$ cat src/rtl/reaction_counter_if.sv
// reaction_counter_if
//   Bundle between the reaction-timer master controller and the elapsed-time
//   counter.
//   clreset      : 1 = clear and hold the counter, 0 = let it run
//   count        : 5-digit packed BCD elapsed time, most significant digit first
//   count_binary : the same elapsed time in binary
//   tick         : one-cycle pulse on every increment
//   sat          : count is being held at 99999 (saturating build only)
//   The master modport is the controller side. The slave modport is the counter side.
interface reaction_counter_if;
  logic        clreset;
  logic [19:0] count;
  logic [19:0] count_binary;
  logic        tick;
  logic        sat;

  modport master (output clreset, input count, count_binary, tick, sat);
  modport slave  (input clreset, output count, count_binary, tick, sat);
endinterface

$ cat src/rtl/reaction_counter.sv
// reaction_counter
//   Divides clk down to a TICK_HZ increment event. Each event advances a
//   5-digit packed-BCD count and a binary count that always agree.
//   Parameters : CLK_HZ, TICK_HZ (DIV = CLK_HZ/TICK_HZ, integer >= 2)
//   Ports      : clk - system clock (rising edge)
//                rst - asynchronous active-high reset
//                bus - reaction_counter_if.slave (clreset in; count,
//                      count_binary, tick, sat out)
//   Macro      : REACTION_CNT_SAT_EN - when defined, the count holds at 99999
//                and raises sat. When undefined, the count wraps to 0 and sat
//                is tied to 0.
module reaction_counter #(
  parameter int CLK_HZ  = 50000000,
  parameter int TICK_HZ = 1000
) (
  input  logic                clk,
  input  logic                rst,
  reaction_counter_if.slave   bus
);

  localparam int DIV   = CLK_HZ / TICK_HZ;
  localparam int PRE_W = $clog2(DIV);
  localparam logic [PRE_W-1:0] PRE_LAST = PRE_W'(DIV - 1);
  localparam logic [19:0]      BIN_MAX  = 20'd99999;

  logic [PRE_W-1:0] pre_q, pre_d;
  logic [19:0]      count_q, count_d;
  logic [19:0]      bin_q, bin_d;
  logic             tick_q, tick_d;
  logic [19:0]      bcd_inc;
  logic             carry;

  // BCD +1 with the full ripple carry resolved in one cycle. 99999 wraps to 00000.
  always_comb begin
    bcd_inc = count_q;
    carry   = 1'b1;
    for (int i = 0; i < 5; i++) begin
      if (carry) begin
        if (count_q[4*i +: 4] == 4'd9) begin
          bcd_inc[4*i +: 4] = 4'd0;
        end else begin
          bcd_inc[4*i +: 4] = count_q[4*i +: 4] + 4'd1;
          carry = 1'b0;
        end
      end
    end
  end

`ifdef REACTION_CNT_SAT_EN
  logic sat_q, sat_d;
`endif

  always_comb begin
    pre_d   = pre_q;
    count_d = count_q;
    bin_d   = bin_q;
    tick_d  = 1'b0;
`ifdef REACTION_CNT_SAT_EN
    sat_d   = sat_q;
`endif
    if (bus.clreset) begin
      // A clear beats an increment on the same edge. It also restarts the tick phase.
      pre_d   = '0;
      count_d = '0;
      bin_d   = '0;
`ifdef REACTION_CNT_SAT_EN
      sat_d   = 1'b0;
`endif
    end else if (pre_q == PRE_LAST) begin
      pre_d = '0;
`ifdef REACTION_CNT_SAT_EN
      if (bin_q != BIN_MAX) begin
        count_d = bcd_inc;
        bin_d   = bin_q + 20'd1;
        tick_d  = 1'b1;
        sat_d   = (bin_q == BIN_MAX - 20'd1);
      end
`else
      count_d = bcd_inc;
      bin_d   = (bin_q == BIN_MAX) ? 20'd0 : bin_q + 20'd1;
      tick_d  = 1'b1;
`endif
    end else begin
      pre_d = pre_q + PRE_W'(1);
    end
  end

  always_ff @(posedge clk or posedge rst) begin
    if (rst) begin
      pre_q   <= '0;
      count_q <= '0;
      bin_q   <= '0;
      tick_q  <= 1'b0;
    end else begin
      pre_q   <= pre_d;
      count_q <= count_d;
      bin_q   <= bin_d;
      tick_q  <= tick_d;
    end
  end

`ifdef REACTION_CNT_SAT_EN
  always_ff @(posedge clk or posedge rst) begin
    if (rst) sat_q <= 1'b0;
    else     sat_q <= sat_d;
  end
  assign bus.sat = sat_q;
`else
  assign bus.sat = 1'b0;
`endif

  assign bus.count        = count_q;
  assign bus.count_binary = bin_q;
  assign bus.tick         = tick_q;

endmodule

$ cat src/flat_wrapper.sv
// flat-port wrapper written by rule: the top's interface ports become plain ports
module reaction_counter_flat 
#(
  parameter int CLK_HZ  = 50000000,
  parameter int TICK_HZ = 1000
)
  (clk, rst, bus_clreset, bus_count, bus_count_binary, bus_tick, bus_sat);
  reaction_counter_if bus_i ();
  input  logic clk;
  input  logic rst;
  input wire logic [$bits(bus_i.clreset)-1:0] bus_clreset;
  output wire logic [$bits(bus_i.count)-1:0] bus_count;
  output wire logic [$bits(bus_i.count_binary)-1:0] bus_count_binary;
  output wire logic [$bits(bus_i.tick)-1:0] bus_tick;
  output wire logic [$bits(bus_i.sat)-1:0] bus_sat;
  assign bus_i.clreset = bus_clreset;
  assign bus_count = bus_i.count;
  assign bus_count_binary = bus_i.count_binary;
  assign bus_tick = bus_i.tick;
  assign bus_sat = bus_i.sat;
  reaction_counter #(.CLK_HZ(CLK_HZ), .TICK_HZ(TICK_HZ)) u_core (.clk(clk), .rst(rst), .bus(bus_i));
endmodule
$ cat config.mk
export PLATFORM = asap7
export DESIGN_NAME = reaction_counter_flat
export DESIGN_NICKNAME = d
export VERILOG_FILES = /design/src/rtl/reaction_counter_if.sv /design/src/rtl/reaction_counter.sv /design/src/flat_wrapper.sv
export SDC_FILE = /design/constraint.sdc
export NUM_CORES = 1
export LEC_CHECK = 0
export BUFFER_PORTS_ARGS = -buffer_cell BUFx2_ASAP7_75t_R
export CAP_MARGIN = 25
export CORE_MARGIN = 1.2
export CORE_UTILIZATION = 64
export CORNER = WC
export CTS_CLUSTER_SIZE = 40
export DETAILED_ROUTE_END_ITERATION = 10
export HOLD_SLACK_MARGIN = 10.0
export MAX_ROUTING_LAYER = M5
export PLACE_DENSITY_LB_ADDON = 0.12
export SLEW_MARGIN = 30
export SYNTH_ARGS = -nofsm -noshare
export SYNTH_HDL_FRONTEND = slang
export SYNTH_SLANG_ARGS = --single-unit
export TNS_END_PERCENT = 5
$ cat constraint.sdc
# times in ps, capacitances in fF
create_clock -name clk -period 1040 [get_ports clk]
set_input_delay 52 -clock clk [delete_from_list [all_inputs] [get_ports clk]]
set_output_delay 52 -clock clk [all_outputs]
set_load 0.5 [all_outputs]
==> impl_metrics.toml, run 1 <==
[synth]
synth-seq-area-share_pct = 42.1
synth.avg_cell_area_sq_um = 0.135
synth.top_cell.area_share_pct = 42.1
ys_ff_latch = 57
synth_cell_types = 39
yosysTopAreaCell = "DFFASRHQNx1"
syn-cell-area_sq_um = 51.4
ys.flop_type = "DFFASRHQNx1"
ys_async_sr_fraction_pct = 100
yosys_warnings = 1
synthCells = 380
yosys-top-cells-area = "DFFASRHQNx1, INVx1, AND3x1, OR3x1, AND4x1"

[finish]
final_cell_mix = "DFFASRHQNx1, TIEHIx1, INVx1, BUFx2, AND3x1"
instances_no_fill = 539
fin_nets = 473
fin_area_sq_um = 58.9
synthToLayoutAreaGrowth_pct = 14.7
diodes = 0
final_layout_size_suffix_gt1_share_pct = 26.3

[place]
numPlacedInstances = 521
place_congestion = 0.636
place_area_sq_um = 57.2
hpwlAfterDp_microns = 704
port_buffers = 43

[sta]
drv_slew = 0
finalHoldViolCount = 0
tns_ps = 0
setup_viol = 0
rsz0062_at_grt = "false"
slew_headroom_pct = 41.8
period_share_pct = 53.9
fmax_ghz = 1.78
whs_ps = 31.5
tightest_slew_ps = 186
timing.final.crit_period_ps = 561
fin_skew_ps = 9.00

[die]
die_area_sq_um = 129
die_h_microns = 11.4
io_pins = 45
row_count = 32
start_util_pct = 66.7
core_sq_um = 77.0
die_x_microns = 11.4

[power]
leakagePower_nw = 651
power_mw = 0.0728
p_per_area_nw_per_um2 = 1240
ir_drop_v = 0.000511

[clock_tree]
clock-root-buffer = "BUFx2"
clk_pin_slew_ps = 47
clk_latency_ps = 92
cts_resized = 0
cts_tree = "done"
cts_num_sinks = 57
htreeDepth = 3
clk_path_buf_depth = 2
numCtsBuffers = 9

[route]
vias_per_cell = 7.25
dr.pass1.iters = 3
routedWlPerCell_microns = 1.81
detail-route-antenna-nets = 0
dr_wl_m3_microns = 493
dr_wl_m4_microns = 112
num_vias = 3910
m2Wirelength_microns = 341
drt_iter0_markers = 154
route.detailed.drc = 0
drt_wl_total_microns = 977

[grt]
overflow = 0
grt_pass1_wl_mm = 1.63
grt_max_degree = 47
grt.total_usage_pct = 12.6
grt_pass1_vias = 3648

[critical_path]
startpoint_type = "flop"
worstPathRequired_ps = 1101
crit_path_max_fanout = 26
critical_path_class = "flop to flop"
endpoint_kind = "flop"
worstPathArrival_ps = 621

[job]
maxCapViolations = 0

[worst_hold_path]
hold_path_class = "primary input to asynchronous set/reset pin"

[outcome]
status = "finished, final reports clean"
## logic make-up (layout without fill, tap and decap cells)
kind of cell	Yosys count	after routing	share of synthesized area, %
buf+inv	82	121	8.71
compound gates	62	62	14.2
other cells	2	58	0.170
xor+xnor	11	11	3.46
flops	57	57	42.1
simple gates	166	166	31.4
## path summary, 6_finish.rpt
path,start,end,slack [ps],cells after the start
max in group asynchronous,rst,u_core.pre_q[12],836,5
worst max-delay path,u_core.pre_q[0],u_core.bus.count_binary[16],479,5
min in group clk,bus_clreset,u_core.bus.count_binary[5],32,2
worst min-delay path,rst,u_core.bus.count_binary[12],32,4
worst max register to register,u_core.pre_q[0],u_core.bus.count_binary[16],479,5
worst min register to register,u_core.bus.count_binary[14],u_core.bus.count_binary[14],100,1
## metrics by stage
step	utilization [%]	setup slack, ps
6_report	76.5	479
3_3_place_gp	74.0	500
4_1_cts	76.5	482
2_1_floorplan	-	541
5_1_grt	76.5	466
3_5_place_dp	74.3	492
## state kept, by name, indices dropped and copies added (netlist names)
signal and flops:
u_core.pre_q 16, u_core.bus.count 20, u_core.bus.count_binary 20, u_core.bus.tick 1
## layer usage
layer	track usage, %	vias to the layer above	share of wire, %
M7	-	-	0
M6	-	0	0
M5	2.50	0	3.1
M4	3.43	31	11
M3	19.8	261	50
M2	21.6	2145	35
M1	-	1473	-
## critical path, cell delays in order (launching register included)
cell,delay (ps)
DFFASRHQNx1,128
OR4x2,94
OR3x1,62
OR3x2,114
OR5x2,101
NAND3x1,26
## final cells by class
class | instances | area, sq um
Fill cell | 425 | 18.1
Timing Repair Buffer | 48 | 3.60
Inverter | 57 | 2.54
Sequential cell | 57 | 21.6
Multi-Input combinational cell | 239 | 25.2
Clock inverter | 3 | 0.233
Clock buffer | 13 | 1.34
Tie cell | 58 | 2.54
Tap cell | 64 | 1.87
## power breakdown
part	internal, mW	total [mW]	switching [mW]
sequential	0.0285	0.0295	0.000891
clock	0.0179	0.0368	0.0188
combinational	0.00169	0.00655	0.00434
## cell usage after synthesis (7+ instances only)
cell type    instances
DFFASRHQNx1         57
INVx1               57
AND3x1              27
OR3x1               25
BUFx2               20
AND2x2              19
AND4x1              17
OR4x1               17
NOR2x1              15
AO21x1              14
OAI21x1             13
NAND2x1             11
OR5x1               10
AND5x1               8
XNOR2x2              8
OA211x2              7
## repair_timing
action / in CTS / in global routing
setup buffers: 0 / 0
hold endpoints to repair: 18 / 0
hold buffers: 2 / 0
(Power assumes the default switching activity.)
==> run 2, diff against run 1 <==
Settings changed: CORE_UTILIZATION 64 to 53.
Clock period 1040 ps to 490 ps, I/O delays scaled along.
==> run 2 against run 1 <==
  * Clock skew up 0.23 ps
  * Maximum frequency up 17%
  * Count of clock-buffer cells in the layout up 2
  * Via count up 6.9%
  * Final cell count up 8.5%
  * Critical path depth up 1
  * Sequential power up 110%
  * Non-clock buffer count up 41
  * Hold slack worse by 13 ps
  * Die area up 16%
  * Clock power up 140%
  * Critical endpoint is now u_core.bus.count[10]
  * Largest cell class unchanged
==> impl_metrics.toml, run 2 (synthesis gave the netlist of run 1 again) <==
[outcome]
status = "finished, final reports clean"

[route]
drt_iter0_markers = 143
m2Wirelength_microns = 419
vias_per_cell = 7.14
dr_wl_m4_microns = 105
num_vias = 4179
dr_wl_m3_microns = 555
routedWlPerCell_microns = 1.90
drt_wl_total_mm = 1.11
route.detailed.drc = 0
detail-route-antenna-nets = 0
dr.pass1.iters = 4

[place]
place_area_sq_um = 60.0
place_congestion = 0.617
hpwlAfterDp_microns = 809
port_buffers = 43

[sta]
tightest_slew_ps = 173
timing.final.crit_period_ps = 480
fmax_ghz = 2.08
finalHoldViolCount = 0
fin_skew_ps = 9.23
setup_viol = 0
whs_ps = 19.0
slew_headroom_pct = 45.8
drv_slew = 0
period_share_pct = 98.1

[grt]
grt_max_degree = 32
grt_pass1_wl_mm = 1.79
grt.total_usage_pct = 11.8
grt_use_m2_pct = 21.2
grt_pass1_vias = 3766
overflow = 0
grt_busiest_layer = "M2"
m4_usage_pct = 2.39
m3_usage_pct = 18.2

[clock_tree]
clock-root-buffer = "BUFx2"
cts_tree = "done"
numCtsBuffers = 9
cts_num_sinks = 57
clk_path_buf_depth = 2
clk_pin_slew_ps = 47
htreeDepth = 3
clk_latency_ps = 94

[critical_path]
startpoint_type = "flop"
reg2reg_from = "u_core.pre_q[2]"
worstPathArrival_ps = 566
reg2reg_to = "u_core.bus.count[10]"
crit_path_max_fanout = 8
endpoint_kind = "flop"
worstPathRequired_ps = 576
reg2reg_depth = 6
reg2reg_slack_ps = 10
critical_path_class = "flop to flop"

[die]
io_pins = 45
core_sq_um = 92.4
die_x_microns = 12.2
row_count = 35
start_util_pct = 55.6
die_h_microns = 12.2
die_area_sq_um = 150

[finish]
final_cell_mix = "BUFx2, DFFASRHQNx1, TIEHIx1"
final.fill_count = 490
fin_nets = 514
mostFrequentLayoutCell = "BUFx2"
fin_area_sq_um = 62.5
synthToLayoutAreaGrowth_pct = 21.8
diodes = 0
final_layout_size_suffix_gt1_share_pct = 32.0

[power]
swShare_pct = 30.7
p_comb_share_pct = 9.5
p_per_area_nw_per_um2 = 2630
p_int_mw = 0.113
power.share.sequential_pct = 37.7
power_mw = 0.165
leakagePower_nw = 723
p_clk_share_pct = 52.8
switchingPower_mw = 0.0505
ir_drop_v = 0.00128

[job]
maxCapViolations = 0

[worst_hold_path]
hold_path_class = "primary input to asynchronous set/reset pin"
[run 2: layer usage]
metal | vias up | share of wire, %
M1 | 1553 | -
M2 | 2326 | 38
M3 | 272 | 50
M4 | 28 | 9.5
M5 | 0 | 2.6
M6 | 0 | 0
M7 | - | 0
[run 2: worst max-delay path by stage]
stage	start	end	cells past startpoint
after global placement	u_core.pre_q[1]	u_core.pre_q[15]	6
after CTS	u_core.pre_q[1]	u_core.pre_q[15]	6
after floorplan	u_core.pre_q[0]	u_core.bus.count_binary[18]	6
after detailed placement	u_core.pre_q[1]	u_core.pre_q[15]	6
after global routing	u_core.pre_q[1]	u_core.pre_q[15]	6
final	u_core.pre_q[2]	u_core.bus.count[10]	6
[run 2: final cells by class]
class / count / area (sq um) / area share [%]
tie cells: 58 / 2.54 / 4.06
well taps: 70 / 2.04 / 3.26
clock buffers: 15 / 1.72 / 2.75
repair buffers: 89 / 6.93 / 11.1
multi-input cells: 239 / 25.2 / 40.3
inverters: 57 / 2.52 / 4.03
flip-flops and latches: 57 / 21.6 / 34.5
[run 2: power by group through the flow]
stage                     combinational [mW]  sequential [mW]  clock [mW]
after CTS                             0.0148           0.0620      0.0869
after floorplan                       0.0111           0.0642           0
after global placement                0.0144           0.0640           0
final                                 0.0157           0.0620      0.0870
after detailed placement              0.0145           0.0640           0
after global routing                  0.0167           0.0621      0.0907
[run 2: what timing repair did]
item	in CTS	in global routing
setup buffers	2	0
pin swaps	1	4
gates resized for setup	0	2
endpoints found under the hold margin	41	9
setup endpoints to repair	3	5
hold buffers	3	1
[run 2: stage by stage]
step | setup WS [ps] | cells | setup TNS, ps | utilization, %
CTS | -5.82 | 582 | -5.82 | 67.3
finish | 9.55 | 585 | 0 | 67.7
floorplan | -8.23 | 436 | -11.4 | -
global placement | 10.7 | 562 | 0 | 64.9
global route | -0.635 | 585 | -0.635 | 67.7
detailed placement | 1.49 | 562 | 0 | 64.9
[run 2: worst max-delay path, cell delays in order (launching register included)]
cell,delay (ps)
DFFASRHQNx1,106
OR4x2,86
OR3x1,52
OR3x2,72
BUFx6f,39
OR5x1,69
AO32x1,49
==> run 3, diff against run 2 <==
Settings changed: CORE_UTILIZATION 53 to 64, SKIP_CTS_REPAIR_TIMING set to 1.
Clock period 490 ps to 580 ps, I/O delays scaled along.
==> run 3 against run 2 <==
  * Worst setup slack improved by 24 ps
  * Power is 20% lower
  * Die area fell by 14%
  * Via count down 3.4%
  * Clock power down 23%
  * Combinational power shrank 17%
  * Register-to-register slack better by 24 ps
  * Largest power group unchanged
==> impl_metrics.toml, run 3 (synthesis gave the netlist of run 1 again) <==
[outcome]
status = "finished, final reports clean"

[finish]
final_layout_size_suffix_gt1_share_pct = 27.4
final.fill_count = 416
multi_input_area_sq_um = 25.2
mostFrequentLayoutCell = "BUFx2"
final_cell_mix = "BUFx2, DFFASRHQNx1, TIEHIx1"
seq_area_sq_um = 21.6
diodes = 0
synthToLayoutAreaGrowth_pct = 16.2
fin_nets = 481

[route]
dr.pass1.iters = 4
route.detailed.drc = 0
vias_per_cell = 7.40
num_vias = 4039
detail-route-antenna-nets = 0
drt_iter0_markers = 122
routedWlPerCell_microns = 1.90
drt_wl_total_mm = 1.04

[critical_path]
worstPathRequired_ps = 642
worst_path_max_delay_cell = "DFFASRHQNx1"
startpoint_type = "flop"
critPathTopFamily = "simple AND/OR/NAND/NOR gates"
endpoint_kind = "flop"
critical_path_class = "flop to flop"
crit_buf_inv = 1
cp_cell_sequence = "OR4x2, OR3x1, OR3x2, BUFx2, OR3x1, AOI21x1"
cp_common_cell = "OR3x1"
cpPeakStageDelay_ps = 119
worstPathArrival_ps = 608
crit_path_max_fanout = 17

[sta]
whs_ps = 21.7
drv_slew = 0
period_share_pct = 94.2
rsz0062_at_grt = "false"
tns_ps = 0
timing.final.crit_period_ps = 546
setup_slack_ps = 33.9
fin_skew_ps = 9.10
finalHoldViolCount = 0
fmax_ghz = 1.83
tightest_slew_ps = 172
slew_headroom_pct = 46.1
setup_viol = 0

[clock_tree]
clk_pin_slew_ps = 47
clock-root-buffer = "BUFx2"
numCtsBuffers = 9
htreeDepth = 3
cts_tree = "done"
clk_path_buf_depth = 2
cts_num_sinks = 57
clk_latency_ps = 94

[die]
die_x_microns = 11.4
core_sq_um = 77.0
die_area_sq_um = 129
io_pins = 45
row_count = 32
die_h_microns = 11.4
start_util_pct = 66.7

[grt]
grt_max_degree = 25
overflow = 0
grt_pass1_wl_mm = 1.68
grt.total_usage_pct = 13.3
grt_pass1_vias = 3594

[power]
p_per_area_nw_per_um2 = 2210
ir_drop_v = 0.000833
power_mw = 0.132
p_clk_share_pct = 50.4
p_int_mw = 0.0894
switchingPower_mw = 0.0421
leakagePower_nw = 661
swShare_pct = 31.8
power.share.sequential_pct = 39.7
p_comb_share_pct = 9.9

[place]
hpwlAfterDp_microns = 761
port_buffers = 43
post-place-ws_ps = 46.5
place_congestion = 0.632

[job]
maxCapViolations = 0

[worst_hold_path]
hold_path_class = "primary input to asynchronous set/reset pin"
-- run 3: power by group through the flow --
stage	clock (mW)	combinational (mW)	sequential, mW
floorplan	0	0.00945	0.0543
global placement	0	0.0117	0.0541
detailed placement	0	0.0125	0.0541
CTS	0.0669	0.0125	0.0524
global route	0.0703	0.0139	0.0525
finish	0.0666	0.0130	0.0525
-- run 3: final timing paths --
path	from	slack, ps	to	depth (start not counted)
setup / recovery	u_core.pre_q[2]	34	u_core.bus.count_binary[12]	6
hold / removal	rst	22	u_core.pre_q[5]	5
setup reg to reg	u_core.pre_q[2]	34	u_core.bus.count_binary[12]	6
hold reg to reg	u_core.bus.count_binary[18]	103	u_core.bus.count_binary[18]	1
max in group asynchronous	rst	481	u_core.pre_q[2]	6
min in group clk	bus_clreset	24	u_core.bus.count[12]	4
-- run 3: worst reg2reg max path, delay by kind of cell (launching register included) --
kind | cells | stage delay [ps]
compound gates | 1 | 20
simple gates | 4 | 307
buf+inv | 1 | 73
flops | 1 | 119
-- run 3: layout make-up --
cell class / instances / share of cell area [%]
multi-input combinational: 239 / 42.2
clock buffer: 14 / 2.49
tie: 58 / 4.25
inverter: 57 / 4.23
clock inverter: 1 / 0.122
sequential: 57 / 36.2
tap: 64 / 3.13
timing repair buffer: 56 / 7.33
-- run 3: routing by layer --
metal | part of all wire, % | vias to the layer above | track usage (%) | routed length [microns]
M3 | 52 | 311 | 20.8 | 538
M7 | 0 | - | - | 0
M6 | 0 | 0 | - | 0
M2 | 33 | 2201 | 22.8 | 344
M1 | - | 1487 | - | -
M4 | 12 | 40 | 2.79 | 123
M5 | 3.3 | 0 | 3.45 | 34
-- run 3: through the flow --
step | util (%) | cells | cell area [sq um]
global route | 77.5 | 546 | 59.7
global placement | 74.6 | 525 | 57.4
floorplan | - | 436 | 53.8
finish | 77.5 | 546 | 59.7
CTS | 77.1 | 542 | 59.4
detailed placement | 75.1 | 527 | 57.8
